## config.mk

```make
export PLATFORM = ihp-sg13g2
export DESIGN_NAME = branch_unit_flat
export DESIGN_NICKNAME = d
export VERILOG_FILES = /design/src/rtl/branch_pkg.sv /design/src/rtl/branch_unit_if.sv /design/src/rtl/branch_ras.sv /design/src/rtl/branch_unit.sv /design/src/flat_wrapper.sv
export SDC_FILE = /design/constraint.sdc
export NUM_CORES = 1
export LEC_CHECK = 0
export ABC_CLOCK_PERIOD_IN_PS = 1700
export BUFFER_PORTS_ARGS = -buffer_cell sg13g2_buf_1
export CORE_MARGIN = 20
export CORE_UTILIZATION = 35
export CTS_CLUSTER_SIZE = 5
export DETAILED_ROUTE_END_ITERATION = 10
export PLACE_DENSITY = 0.63
export SYNTH_ARGS = -nofsm -noshare
export SYNTH_HDL_FRONTEND = slang
export SYNTH_HIERARCHICAL = 1
export SYNTH_SLANG_ARGS = --single-unit
```

## constraint.sdc

```tcl
create_clock -name clk -period 1.7 [get_ports clk]
set_input_delay 0.085 -clock clk [delete_from_list [all_inputs] [get_ports clk]]
set_output_delay 0.085 -clock clk [all_outputs]
set_load 0.02 [all_outputs]
```

## src/rtl/branch_pkg.sv

```systemverilog
// -----------------------------------------------------------------------------
// branch_pkg
// Shared definitions for the branch unit: branch format code, instruction
// field positions, condition and mode encodings, and the redirect FSM states.
//
// Instruction field map (LSB first):
//   [1:0]   format   (2'b10 = branch)
//   [3:2]   cond     (cond_e)
//   [11:4]  offset   (8-bit absolute target or signed PC-relative offset)
//   [13:12] mode     (mode_e)
// -----------------------------------------------------------------------------
package branch_pkg;

  localparam logic [1:0] FMT_BRANCH = 2'b10;

  localparam int FMT_LSB  = 0;
  localparam int COND_LSB = 2;
  localparam int OFF_LSB  = 4;
  localparam int OFF_W    = 8;
  localparam int MODE_LSB = 12;

  typedef enum logic [1:0] {
    COND_Z      = 2'b00,  // creg == 0
    COND_ONE    = 2'b01,  // creg == 1
    COND_TWO    = 2'b10,  // creg == 2
    COND_ALWAYS = 2'b11
  } cond_e;

  typedef enum logic [1:0] {
    MODE_ABS  = 2'b00,
    MODE_REL  = 2'b01,
    MODE_CALL = 2'b10,
    MODE_RET  = 2'b11
  } mode_e;

  typedef enum logic {
    ST_RUN    = 1'b0,
    ST_BUBBLE = 1'b1
  } state_e;

endpackage

```

## src/rtl/branch_unit_if.sv

```systemverilog
// -----------------------------------------------------------------------------
// branch_unit_if
// Bundle between fetch / decode-execute and the branch unit.
//   run        fetch -> unit   instruction on memory_out is valid
//   memory_out fetch -> unit   current instruction
//   creg       exec  -> unit   compare result register
//   pc         unit  -> fetch  registered program counter
//   runo       unit  -> exec   unit accepts an instruction this cycle
//   flush      unit  -> exec   discard the instruction behind a taken branch
//   ras_err    unit  -> exec   sticky return-stack overflow/underflow
//   taken_cnt, nottaken_cnt    only when BRANCH_STATS_EN is defined
// Parameters must match those of the branch_unit instance it connects to.
// -----------------------------------------------------------------------------
interface branch_unit_if #(
  parameter int PC_W    = 8,
  parameter int INSTR_W = 16,
  parameter int CREG_W  = 16
);

  logic               run;
  logic [INSTR_W-1:0] memory_out;
  logic [CREG_W-1:0]  creg;
  logic [PC_W-1:0]    pc;
  logic               runo;
  logic               flush;
  logic               ras_err;

`ifdef BRANCH_STATS_EN
  logic [15:0]        taken_cnt;
  logic [15:0]        nottaken_cnt;

  modport master (
    output run, memory_out, creg,
    input  pc, runo, flush, ras_err, taken_cnt, nottaken_cnt
  );

  modport slave (
    input  run, memory_out, creg,
    output pc, runo, flush, ras_err, taken_cnt, nottaken_cnt
  );
`else
  modport master (
    output run, memory_out, creg,
    input  pc, runo, flush, ras_err
  );

  modport slave (
    input  run, memory_out, creg,
    output pc, runo, flush, ras_err
  );
`endif

endinterface

```

## src/rtl/branch_ras.sv

```systemverilog
// -----------------------------------------------------------------------------
// branch_ras
// Return-address stack (LIFO). Pushes while full and pops while empty are
// ignored; the caller detects those cases through full/empty.
//   clk, rst_n  clock, synchronous active-low reset (empties the stack)
//   push        write push_data on top
//   pop         discard the top entry
//   full/empty  occupancy status
//   top         most recently pushed entry (undefined when empty)
// -----------------------------------------------------------------------------
module branch_ras #(
  parameter int DEPTH = 4,
  parameter int W     = 8
) (
  input  logic         clk,
  input  logic         rst_n,
  input  logic         push,
  input  logic         pop,
  input  logic [W-1:0] push_data,
  output logic         full,
  output logic         empty,
  output logic [W-1:0] top
);

  localparam int PTR_W = $clog2(DEPTH);
  localparam logic [PTR_W-1:0] IDX_ONE = PTR_W'(1);

  // count_q has one extra bit so that "full" is distinguishable from "empty".
  logic [PTR_W:0]   count_q;
  logic [W-1:0]     mem_q [DEPTH];
  logic [PTR_W-1:0] wr_idx;
  logic [PTR_W-1:0] top_idx;

  assign full    = (count_q == (PTR_W + 1)'(DEPTH));
  assign empty   = (count_q == '0);
  assign wr_idx  = count_q[PTR_W-1:0];
  assign top_idx = wr_idx - IDX_ONE;
  assign top     = mem_q[top_idx];

  // NOTE: sequential state uses non-blocking assignments so every flop samples
  // pre-edge values regardless of process ordering.
  always_ff @(posedge clk) begin
    if (!rst_n) begin
      count_q <= '0;
    end else if (push && !full) begin
      count_q <= count_q + 1'b1;
    end else if (pop && !empty) begin
      count_q <= count_q - 1'b1;
    end
  end

  // NOTE: the storage array is deliberately not reset; count_q alone defines
  // which entries are valid, so clearing the data would only cost logic.
  always_ff @(posedge clk) begin
    if (push && !full) begin
      mem_q[wr_idx] <= push_data;
    end
  end

endmodule

```

## src/rtl/branch_unit.sv

```systemverilog
// -----------------------------------------------------------------------------
// branch_unit
// Owns the program counter. Resolves branches against the compare register,
// supports absolute, PC-relative, CALL and RET targets, and inserts a
// one-cycle redirect bubble (runo low, flush high) after every taken branch.
//   clk    rising-edge clock
//   rst_n  synchronous active-low reset
//   bus    branch_unit_if.slave (run, memory_out, creg in; pc, runo, flush,
//          ras_err out; taken_cnt/nottaken_cnt with BRANCH_STATS_EN)
// Optional feature macro: BRANCH_STATS_EN adds saturating taken / not-taken
// branch counters.
// -----------------------------------------------------------------------------
module branch_unit
  import branch_pkg::*;
#(
  parameter int PC_W      = 8,
  parameter int INSTR_W   = 16,
  parameter int CREG_W    = 16,
  parameter int RAS_DEPTH = 4
) (
  input  logic        clk,
  input  logic        rst_n,
  branch_unit_if.slave bus
);

  state_e          state_q, state_d;
  logic [PC_W-1:0] pc_q, pc_d;
  logic            ras_err_q;

  logic [INSTR_W-1:0] instr;
  logic [OFF_W-1:0]   offset;
  cond_e              cond;
  mode_e              mode;
  logic               is_branch, cond_true, accept, br_hit;
  logic               taken, not_taken, ras_fault;
  logic               push, pop, ras_full, ras_empty;
  logic [PC_W-1:0]    pc_inc, target, ras_top;

  assign instr  = bus.memory_out;
  assign offset = instr[OFF_LSB +: OFF_W];
  assign cond   = cond_e'(instr[COND_LSB +: 2]);
  assign mode   = mode_e'(instr[MODE_LSB +: 2]);

  generate
    if (INSTR_W > 14) begin : g_unused_hi
      logic unused_hi;
      assign unused_hi = ^instr[INSTR_W-1:14];
    end
  endgenerate

  // NOTE: every signal driven here gets a default first, so no path leaves
  // one unassigned and no latch is inferred.
  always_comb begin
    is_branch = (instr[FMT_LSB +: 2] == FMT_BRANCH);
    cond_true = 1'b0;
    case (cond)
      COND_Z:      cond_true = (bus.creg == CREG_W'(0));
      COND_ONE:    cond_true = (bus.creg == CREG_W'(1));
      COND_TWO:    cond_true = (bus.creg == CREG_W'(2));
      COND_ALWAYS: cond_true = 1'b1;
      default:     cond_true = 1'b0;
    endcase

    accept = bus.run && (state_q == ST_RUN);
    br_hit = accept && is_branch && cond_true;

    // A RET with nothing to return to degrades to a not-taken branch.
    taken     = br_hit && !((mode == MODE_RET) && ras_empty);
    not_taken = accept && is_branch && !taken;
    push      = br_hit && (mode == MODE_CALL) && !ras_full;
    pop       = br_hit && (mode == MODE_RET) && !ras_empty;
    ras_fault = br_hit && (((mode == MODE_CALL) && ras_full) ||
                           ((mode == MODE_RET) && ras_empty));

    pc_inc = pc_q + 1'b1;
    target = PC_W'(offset);
    case (mode)
      MODE_ABS:  target = PC_W'(offset);
      MODE_REL:  target = pc_q + PC_W'(signed'(offset));
      MODE_CALL: target = PC_W'(offset);
      MODE_RET:  target = ras_top;
      default:   target = PC_W'(offset);
    endcase

    pc_d = pc_q;
    if (accept) begin
      pc_d = taken ? target : pc_inc;
    end
  end

  // Redirect FSM: a taken branch costs exactly one bubble cycle.
  always_comb begin
    state_d = state_q;
    case (state_q)
      ST_RUN:    if (taken) state_d = ST_BUBBLE;
      ST_BUBBLE: state_d = ST_RUN;
      default:   state_d = ST_RUN;
    endcase
  end

  always_ff @(posedge clk) begin
    if (!rst_n) begin
      state_q   <= ST_RUN;
      pc_q      <= '0;
      ras_err_q <= 1'b0;
    end else begin
      state_q <= state_d;
      pc_q    <= pc_d;
      if (ras_fault) ras_err_q <= 1'b1;
    end
  end

  branch_ras #(
    .DEPTH (RAS_DEPTH),
    .W     (PC_W)
  ) u_ras (
    .clk       (clk),
    .rst_n     (rst_n),
    .push      (push),
    .pop       (pop),
    .push_data (pc_inc),
    .full      (ras_full),
    .empty     (ras_empty),
    .top       (ras_top)
  );

  assign bus.pc      = pc_q;
  assign bus.runo    = (state_q == ST_RUN);
  assign bus.flush   = (state_q == ST_BUBBLE);
  assign bus.ras_err = ras_err_q;

`ifdef BRANCH_STATS_EN
  logic [15:0] taken_cnt_q, nottaken_cnt_q;

  always_ff @(posedge clk) begin
    if (!rst_n) begin
      taken_cnt_q    <= '0;
      nottaken_cnt_q <= '0;
    end else begin
      if (taken && (taken_cnt_q != 16'hFFFF))
        taken_cnt_q <= taken_cnt_q + 1'b1;
      if (not_taken && (nottaken_cnt_q != 16'hFFFF))
        nottaken_cnt_q <= nottaken_cnt_q + 1'b1;
    end
  end

  assign bus.taken_cnt    = taken_cnt_q;
  assign bus.nottaken_cnt = nottaken_cnt_q;
`else
  logic unused_not_taken;
  assign unused_not_taken = not_taken;
`endif

endmodule

```

## src/flat_wrapper.sv

```systemverilog
// flat-port wrapper written by rule: the top's interface ports become plain ports
module branch_unit_flat import branch_pkg::*;
#(
  parameter int PC_W      = 8,
  parameter int INSTR_W   = 16,
  parameter int CREG_W    = 16,
  parameter int RAS_DEPTH = 4
)
  (clk, rst_n, bus_run, bus_memory_out, bus_creg, bus_pc, bus_runo, bus_flush, bus_ras_err);
  branch_unit_if #(.PC_W(PC_W), .INSTR_W(INSTR_W), .CREG_W(CREG_W)) bus_i ();
  input  logic clk;
  input  logic rst_n;
  input wire logic [$bits(bus_i.run)-1:0] bus_run;
  input wire logic [$bits(bus_i.memory_out)-1:0] bus_memory_out;
  input wire logic [$bits(bus_i.creg)-1:0] bus_creg;
  output wire logic [$bits(bus_i.pc)-1:0] bus_pc;
  output wire logic [$bits(bus_i.runo)-1:0] bus_runo;
  output wire logic [$bits(bus_i.flush)-1:0] bus_flush;
  output wire logic [$bits(bus_i.ras_err)-1:0] bus_ras_err;
  assign bus_i.run = bus_run;
  assign bus_i.memory_out = bus_memory_out;
  assign bus_i.creg = bus_creg;
  assign bus_pc = bus_i.pc;
  assign bus_runo = bus_i.runo;
  assign bus_flush = bus_i.flush;
  assign bus_ras_err = bus_i.ras_err;
  branch_unit #(.PC_W(PC_W), .INSTR_W(INSTR_W), .CREG_W(CREG_W), .RAS_DEPTH(RAS_DEPTH)) u_core (.clk(clk), .rst_n(rst_n), .bus(bus_i));
endmodule
```

==> results.cfg, run 1 <==
[floorplan]
coreArea_um2 = 14980
initial_utilization = 0.3611
taps = 0
rows = 32
die_h_um = 164.3
io_pins = 46
die_area_um2 = 27000
die_w_um = 164.3

[global_routing]
grt_use_total = 0.05397
grt_pass1_vias = 2511
grt_pass1_wl_um = 16470
antenna_found_initial = 0
grt_max_degree = 9
grt_remaining_overflow = 0

[sta]
rsz0062_at_grt = no
setup_slack_ns = 0.1699
skew_ns = 0.006843
slew_headroom = 0.8136
whs_ns = 0.08404
fmax_mhz = 653.6
fin_crit_sh = 0.9000
hold_viol_final = 0
max_slew.worst_pin.slew_ns = 0.4674
setup_viol = 0
finalMaxSlewViolations = 0
period_minus_slack_ns = 1.530
fin_setup_tns_ns = 0
drv_fanout = 0

[place]
dpl.cell_count = 406
port_buffers = 43
hpwl_um = 8228
dpl_worst_slack_ns = 0.06657
gp_congestion = 0.4600

[synthesis]
avgSynthCellArea_um2 = 17.56
synth_ff_type = dfrbpq_1
synth.distinct_cells = 37
synth.yosys.seq_area_share = 0.4076
synth_top_cell_area_share = 0.4076
syn_area_um2 = 5409
yosys_register_bits = 45
yosysWarnings = 5
synth_largest_area_cell = dfrbpq_1
synth_area_leaders = dfrbpq_1 41%, mux2_1 12%, mux4_1 5.6%
syn_inst = 308

[clock_tree]
cts_root_buf = buf_4
cts_tree = done
cts_hold_buf = 0
cts_buffers = 9
clk_pin_slew_ns = 0.05
h-tree-depth = 3
insertion_delay_ns = 0.24
cts_setup_buffers = 0
clk_path_buf_depth = 2
clock_sinks = 45
ctsResizeCount = 0

[route]
dr_total_vias = 2561
drc = 0
wl_per_cell_um = 25.09
metal4_length_um = 358
metal3_wirelength_um = 4720
vias_per_cell = 6.127
drt-initial-drc-count = 179
first_pass_iters = 4
ant_nets = 0
wl_um = 10490
metal2_length_um = 5408

[critical_path]
cp.required_ns = 1.80
max_stage_delay_ns = 0.30
slowest_stage = mux4_1
crit_top_cell = a21oi_1
reg2reg_depth = 9
crit_chain = buf_1 > buf_1 > mux4_1 > a21oi_1 > nand2_1 > o21ai_1 > nor2_1 > a21oi_1 > a21oi_1
cp-start-kind = register
cp-end-kind = register
crit_fanout = 6
path_class = reg -> reg
cp_data_arrival_time_ns = 1.63

[pwr]
ir_drop_uv = 6341
powerDensity_nw_per_um2 = 338.9
power.static_leakage_nw = 576.7

[finish]
nets = 452
post-route-util = 0.4107
final_cells = 418
syn2layout_area_growth_pct = 13.75
diodes = 0
drive_gt1_frac = 0.05981

[status]
status = finished, final reports clean

[worst_hold_path]
whs_path_depth = 3
min_path_type = in -> reg

[run]
maxCapViolCount = 0
==> routing by layer <==
metal,share of wire,track usage
Metal2,0.52,0.1367
Metal3,0.45,0.08505
Metal4,0.034,0
Metal5,0,0
==> state kept, by name, summed over array words and instances, names as in the netlist <==
name,count
u_core/bus.flush,1
u_core/bus.pc,8
u_core/bus.ras_err,1
u_core/u_ras/count_q,3
u_core/u_ras/mem_q,32
==> Yosys cell counts (9+ instances only) <==
master	count
inv_1	11
xnor2_1	13
nor2_1	20
mux2_1	35
and2_1	9
dfrbpq_1	45
a21oi_1	17
nand2_1	24
nand3_1	10
o21ai_1	27
==> kinds of logic after synthesis <==
kind of cell,after synthesis,share of synthesized area
AO/OA/AOI/OAI,59,0.1093
XOR/XNOR,19,0.05099
buffers and inverters,29,0.06039
flip-flops,45,0.4076
multiplexers,43,0.1738
other,2,0.002684
AND/OR/NAND/NOR,111,0.1952
==> final timing paths <==
| check | startpoint | end | slack (ns) |
|---|---|---|---|
| setup reg to reg | u_core/u_ras/count_q[0] | u_core/bus.pc[4] | 0.17 |
| setup / recovery | u_core/u_ras/count_q[0] | u_core/bus.pc[4] | 0.17 |
| hold reg to reg | u_core/u_ras/mem_q[3][3] | u_core/u_ras/mem_q[3][3] | 0.32 |
| hold / removal | rst_n | u_core/u_ras/count_q[1] | 0.08 |
==> final cells by class <==
| class | instances | area [um2] |
|---|---|---|
| fillers | 919 | 8827 |
| multi-input cells | 232 | 2863 |
| flip-flops and latches | 45 | 2205 |
| repair buffers | 73 | 551.6 |
| tie cells | 45 | 326.6 |
| clock buffers | 9 | 130.6 |
| inverters | 11 | 59.88 |
| clock inverters | 3 | 16.33 |
==> through the flow <==
stage	cell area [um2]	total power [mW]
2_1_floorplan	5721	1.607
3_3_place_gp	6006	1.655
3_5_place_dp	6006	1.658
4_1_cts	6153	2.101
5_1_grt	6153	2.170
6_report	6153	2.085
==> critical path, delay by kind of cell (launching register included) <==
family	cells	cell delay (ns)
compound gates	4	0.28
buf+inv	2	0.43
flops	1	0.26
mux	1	0.30
simple gates	2	0.12
==> layout by cell type (no fill, tap or decap) <==
cell type / n
nand3b_1: 4
and2_1: 9
nor2b_1: 2
nand2_2: 4
mux2_1: 35
buf_2: 3
xnor2_1: 13
nor3_2: 2
buf_1: 69
mux4_1: 8
or4_1: 1
and4_1: 1
nor4_2: 3
xor2_1: 6
dfrbpq_1: 45
or2_1: 1
nor4_1: 2
nor2_2: 1
a22oi_1: 7
or3_1: 1
nand2b_1: 6
nand4_1: 6
nand2b_2: 1
buf_8: 1
nand3_1: 10
a221oi_1: 8
nor3_1: 8
a21oi_1: 17
nor2_1: 20
nand2_1: 24
inv_1: 14
o21ai_1: 27
tiehi: 45
and3_1: 4
buf_4: 9
nor2b_2: 1
==> power breakdown <==
group          total, mW  switching [mW]  internal [mW]
Sequential          1.47          0.0119           1.45
Clock              0.444           0.243          0.200
Combinational      0.176           0.109         0.0672
No activity file was read; power rests on OpenSTA's default activity.
==> run 2: changes to the inputs <==
--- a/config.mk
+++ b/config.mk
@@ -5,13 +5,14 @@
 export SDC_FILE = /design/constraint.sdc
 export NUM_CORES = 1
 export LEC_CHECK = 0
+export ABC_AREA = 1
 export ABC_CLOCK_PERIOD_IN_PS = 1700
 export BUFFER_PORTS_ARGS = -buffer_cell sg13g2_buf_1
 export CORE_MARGIN = 20
 export CORE_UTILIZATION = 35
 export CTS_CLUSTER_SIZE = 5
 export DETAILED_ROUTE_END_ITERATION = 10
-export PLACE_DENSITY = 0.63
+export PLACE_DENSITY = 0.64
 export SYNTH_ARGS = -nofsm -noshare
 export SYNTH_HDL_FRONTEND = slang
 export SYNTH_HIERARCHICAL = 1
==> results.cfg, run 2 <==
[route]
vias_per_cell = 5.327
first_pass_iters = 4
metal2_length_um = 5221
metal3_wirelength_um = 4019
ant_nets = 0
dr_total_vias = 2397
drt-initial-drc-count = 84
drc = 0
metal4_length_um = 76
wl_um = 9317
wl_per_cell_um = 20.70

[sta]
fin_crit_sh = 0.8888
period_minus_slack_ns = 1.511
drv_fanout = 0
hold_viol_final = 0
fmax_mhz = 661.8
max_slew.worst_pin.slew_ns = 0.2985
rsz0062_at_grt = no
setup_slack_ns = 0.1890
setup_viol = 0
finalMaxSlewViolations = 0
skew_ns = 0.006492
slew_headroom = 0.8809
fin_setup_tns_ns = 0

[clock_tree]
cts_hold_buf = 0
cts_setup_buffers = 0
insertion_delay_ns = 0.23
cts_buffers = 9
clk_path_buf_depth = 2
h-tree-depth = 3
cts_root_buf = buf_4
clk_pin_slew_ns = 0.05
ctsResizeCount = 0
clock_sinks = 45
cts_tree = done

[place]
gp_congestion = 0.4840
port_buffers = 43
dpl_worst_slack_ns = 0.04518
hpwl_um = 7500

[synthesis]
syn_area_um2 = 4872
avgSynthCellArea_um2 = 14.24
yosysWarnings = 5
syn_inst = 342
yosysMostFrequentCell = nand2_1
synth_area_leaders = dfrbpq_1 45%, nand2_1 12%, o21ai_1 8.8%
synth.distinct_cells = 29
yosys_register_bits = 45
synth.yosys.seq_area_share = 0.4526
synth_ff_type = dfrbpq_1
synth_largest_area_cell = dfrbpq_1
synth_top_cell_area_share = 0.4526
synth_common_cells = 80 x nand2_1, 47 x o21ai_1, 45 x dfrbpq_1

[pwr]
powerDensity_nw_per_um2 = 363.2
switching_share = 0.1691
power.static_leakage_nw = 491.8
switchingPower_mw = 0.3479
ir_drop_uv = 7524
p_int_mw = 1.709
seqPwrFrac = 0.714
power_frac_clock = 0.215
p_comb_frac = 0.071

[finish]
drive_gt1_frac = 0.08444
syn2layout_area_growth_pct = 16.28
layout_commonest_cell = nand2_1
nets = 484
final_cell_mix = 80 x nand2_1, 59 x buf_1, 47 x o21ai_1, 45 x dfrbpq_1, 45 x tiehi
largest_reg_flops = 32
regMostFlops = u_core/u_ras/mem_q
diodes = 0

[global_routing]
grt_remaining_overflow = 0
grt_pass1_wl_um = 14870
grt_use_total = 0.05269
grt_max_degree = 9
grt_pass1_vias = 2400
antenna_found_initial = 0

[critical_path]
cp_data_arrival_time_ns = 1.61
cp-start-kind = register
path_class = reg -> reg
cp.required_ns = 1.79
slowest_stage = buf_1
crit_fanout = 7
r2r_slack_ns = 0.19
crit_chain = inv_1 > nand2_1 > nor2_1 > nand3_1 > nor2b_2 > inv_1 > nor3_1 > buf_1 > nand2_2 > buf_1 > o21ai_1
max_stage_delay_ns = 0.22
cp-end-kind = register

[status]
status = finished, final reports clean

[worst_hold_path]
min_path_type = in -> reg

[floorplan]
initial_utilization = 0.3653
rows = 30
io_pins = 46
die_h_um = 158.0
taps = 0
die_w_um = 158.0
die_area_um2 = 24960
coreArea_um2 = 13340

[run]
maxCapViolCount = 0
-- run 2: cell types whose count changed in the layout (fill, tap and decap cells not counted), sizes merged, moves of 5 or more --
| cell | change |
|---|---|
| buf | -9 |
| xnor2 | -9 |
| nand4 | -5 |
| and2 | -6 |
| nor3 | -6 |
| mux2 | -35 |
| o21ai | +20 |
| nand2 | +66 |
| inv | +21 |
| a22oi | +14 |
| mux4 | -8 |
| a221oi | -5 |
-- run 2: final cells by class --
cell class,instances,area [um2]
clock inverter,3,16.33
clock buffer,9,130.6
timing repair buffer,64,484.4
fill,859,7671
sequential,45,2205
tie,45,326.6
inverter,32,181.4
multi-input combinational,252,2321
-- run 2: critical path: cells and delay by family (launching register included) --
kind,cells,cell delay [ns]
simple gates,6,0.63
buf+inv,4,0.46
flops,1,0.18
compound gates,1,0.10
-- run 2: logic make-up after synthesis --
group | share of synthesized area
xor+xnor | 0.04172
buf+inv | 0.06817
flops | 0.4526
other cells | 0.002980
compound gates | 0.1723
simple gates | 0.2622
-- run 2: path summary, 6_finish.rpt --
check                                                 to          startpoint  cells after the start
worst max-delay path            u_core/u_ras/mem_q[2][7]    u_core/bus.flush                     11
worst max register to register  u_core/u_ras/mem_q[2][7]    u_core/bus.flush                     11
worst min-delay path                    u_core/bus.pc[0]               rst_n                      3
worst min register to register        u_core/bus.ras_err  u_core/bus.ras_err                      2
-- run 2: per-stage QoR --
step	area (um2)	utilization	hold slack (ns)	instances	power [mW]
after floorplan	5184	-	0.1709	385	1.581
after global placement	5518	0.4137	0.2786	438	1.629
after detailed placement	5518	0.4137	0.2794	438	1.632
after CTS	5665	0.4248	0.06461	450	2.072
after global routing	5665	0.4248	0.06926	450	2.134
final	5665	0.4248	0.07713	450	2.057
-- run 2: power by group through the flow --
stage | combinational [mW] | sequential [mW] | clock, mW
floorplan | 0.0920 | 1.49 | 0
global placement | 0.141 | 1.49 | 0
detailed placement | 0.144 | 1.49 | 0
CTS | 0.145 | 1.47 | 0.459
global route | 0.166 | 1.47 | 0.500
finish | 0.146 | 1.47 | 0.443
-- run 2: metal layers --
layer	vias to the layer above	GRT usage	part of all wire
Metal5	-	0	0
Metal2	1039	0.1276	0.56
Metal4	0	0	0.0082
Metal1	1345	-	-
Metal3	13	0.08757	0.43
==> run 3: changes to the inputs <==
--- a/config.mk
+++ b/config.mk
@@ -8,6 +8,7 @@
 export ABC_AREA = 1
 export ABC_CLOCK_PERIOD_IN_PS = 1700
 export BUFFER_PORTS_ARGS = -buffer_cell sg13g2_buf_1
+export CORE_ASPECT_RATIO = 1.2
 export CORE_MARGIN = 20
 export CORE_UTILIZATION = 35
 export CTS_CLUSTER_SIZE = 5
==> results.cfg, run 3 (synthesis gave the netlist of run 2 again) <==
[status]
status = finished, final reports clean

[global_routing]
grt_pass1_wl_um = 14950
grt_remaining_overflow = 0
grt_use_total = 0.05273
grt_max_degree = 9
grt_pass1_vias = 2487
antenna_found_initial = 0

[finish]
layout_commonest_cell = nand2_1
fin_area_um2 = 5646
drive_gt1_frac = 0.08949
regMostFlops = u_core/u_ras/mem_q
diodes = 0
final_cells = 447
nFillCells = 848
syn2layout_area_growth_pct = 15.90
final_cell_mix = 80 x nand2_1, 54 x buf_1, 47 x o21ai_1, 45 x dfrbpq_1, 45 x tiehi
nets = 481
largest_reg_flops = 32

[sta]
slew_headroom = 0.8863
period_minus_slack_ns = 1.511
skew_ns = 0.008145
hold_viol_final = 0
setup_viol = 0
fin_setup_tns_ns = 0
rsz0062_at_grt = no
fin_crit_sh = 0.8887
drv_fanout = 0
fmax_mhz = 661.9
max_slew.worst_pin.slew_ns = 0.2850
whs_ns = 0.05880
finalMaxSlewViolations = 0

[floorplan]
initial_utilization = 0.3632
die_area_um2 = 25000
io_pins = 46
taps = 0
rows = 33
coreArea_um2 = 13410
die_h_um = 169.2
die_w_um = 147.7

[route]
wl_per_cell_um = 20.87
metal4_length_um = 274
first_pass_iters = 4
top_layer_used = Metal5
vias_per_cell = 5.588
wl_um = 9328
ant_nets = 0
drt-initial-drc-count = 118
metal2_length_um = 5126
drc = 0
dr_total_vias = 2498
metal3_wirelength_um = 3921

[clock_tree]
clk_pin_slew_ns = 0.05
ctsResizeCount = 0
cts_root_buf = buf_4
insertion_delay_ns = 0.24
cts_hold_buf = 0
h-tree-depth = 3
cts_tree = done
cts_buffers = 9
cts_setup_buffers = 0
clk_path_buf_depth = 2
clock_sinks = 45

[place]
dpl.cell_count = 435
gp_congestion = 0.5295
hpwl_um = 7501
dpl_cell_area_um2 = 5498
port_buffers = 43

[pwr]
power_frac_clock = 0.216
p_total_mw = 2.059
p_int_mw = 1.709
switching_share = 0.1700
switchingPower_mw = 0.3501
seqPwrFrac = 0.713
powerDensity_nw_per_um2 = 364.7
p_comb_frac = 0.071
power.static_leakage_nw = 503.4
ir_drop_uv = 4423

[run]
maxCapViolCount = 0

[critical_path]
cp-start-kind = register
crit_fanout = 8
cp_data_arrival_time_ns = 1.61
cp.required_ns = 1.80
cp-end-kind = register
r2r_slack_ns = 0.19
path_class = reg -> reg

[worst_hold_path]
min_path_type = in -> reg
run 3: cell type report:
class	count	area (um2)	area share
Tie cell	45	326.6	0.05784
Multi-Input combinational cell	252	2321	0.4110
Timing Repair Buffer	61	466.3	0.08258
Inverter	32	181.4	0.03213
Clock inverter	3	16.33	0.002892
Clock buffer	9	130.6	0.02314
Sequential cell	45	2205	0.3904
run 3: metal layers:
layer | vias up | track usage
Metal2 | 1099 | 0.1437
Metal4 | 2 | 0
Metal5 | - | 0
Metal3 | 59 | 0.07571
Metal1 | 1338 | -
run 3: power groups by stage:
| stage | Clock (mW) | Combinational [mW] | Sequential (mW) |
|---|---|---|---|
| detailed placement | 0 | 0.144 | 1.49 |
| CTS | 0.459 | 0.145 | 1.47 |
| finish | 0.445 | 0.146 | 1.47 |
| global placement | 0 | 0.142 | 1.49 |
| floorplan | 0 | 0.0920 | 1.49 |
| global route | 0.495 | 0.165 | 1.47 |
run 3: final timing paths:
check | to | cells past startpoint | start
worst max-delay path | u_core/u_ras/mem_q[0][5] | 11 | u_core/bus.flush
worst min-delay path | u_core/u_ras/count_q[0] | 3 | rst_n
worst max register to register | u_core/u_ras/mem_q[0][5] | 11 | u_core/bus.flush
worst min register to register | u_core/u_ras/mem_q[2][0] | 2 | u_core/u_ras/mem_q[2][0]
run 3: worst max-delay path, stage by stage (launching register included):
cell and delay (ns):
dfrbpq_1 0.19, inv_1 0.04, nand2_1 0.12, nor2_1 0.09, nand3_1 0.11, nor2b_2 0.09, inv_1 0.06, nor3_1 0.14
buf_2 0.17, nand2_2 0.12, buf_2 0.15, o21ai_1 0.10
run 3: metrics by stage:
| step | setup WS, ns | util |
|---|---|---|
| final | 0.1893 | 0.4210 |
| after global routing | 0.01505 | 0.4210 |
| after CTS | 0.1161 | 0.4209 |
| after detailed placement | 0.02055 | 0.4099 |
| after global placement | 0.06881 | 0.4099 |
| after floorplan | 0.2577 | - |
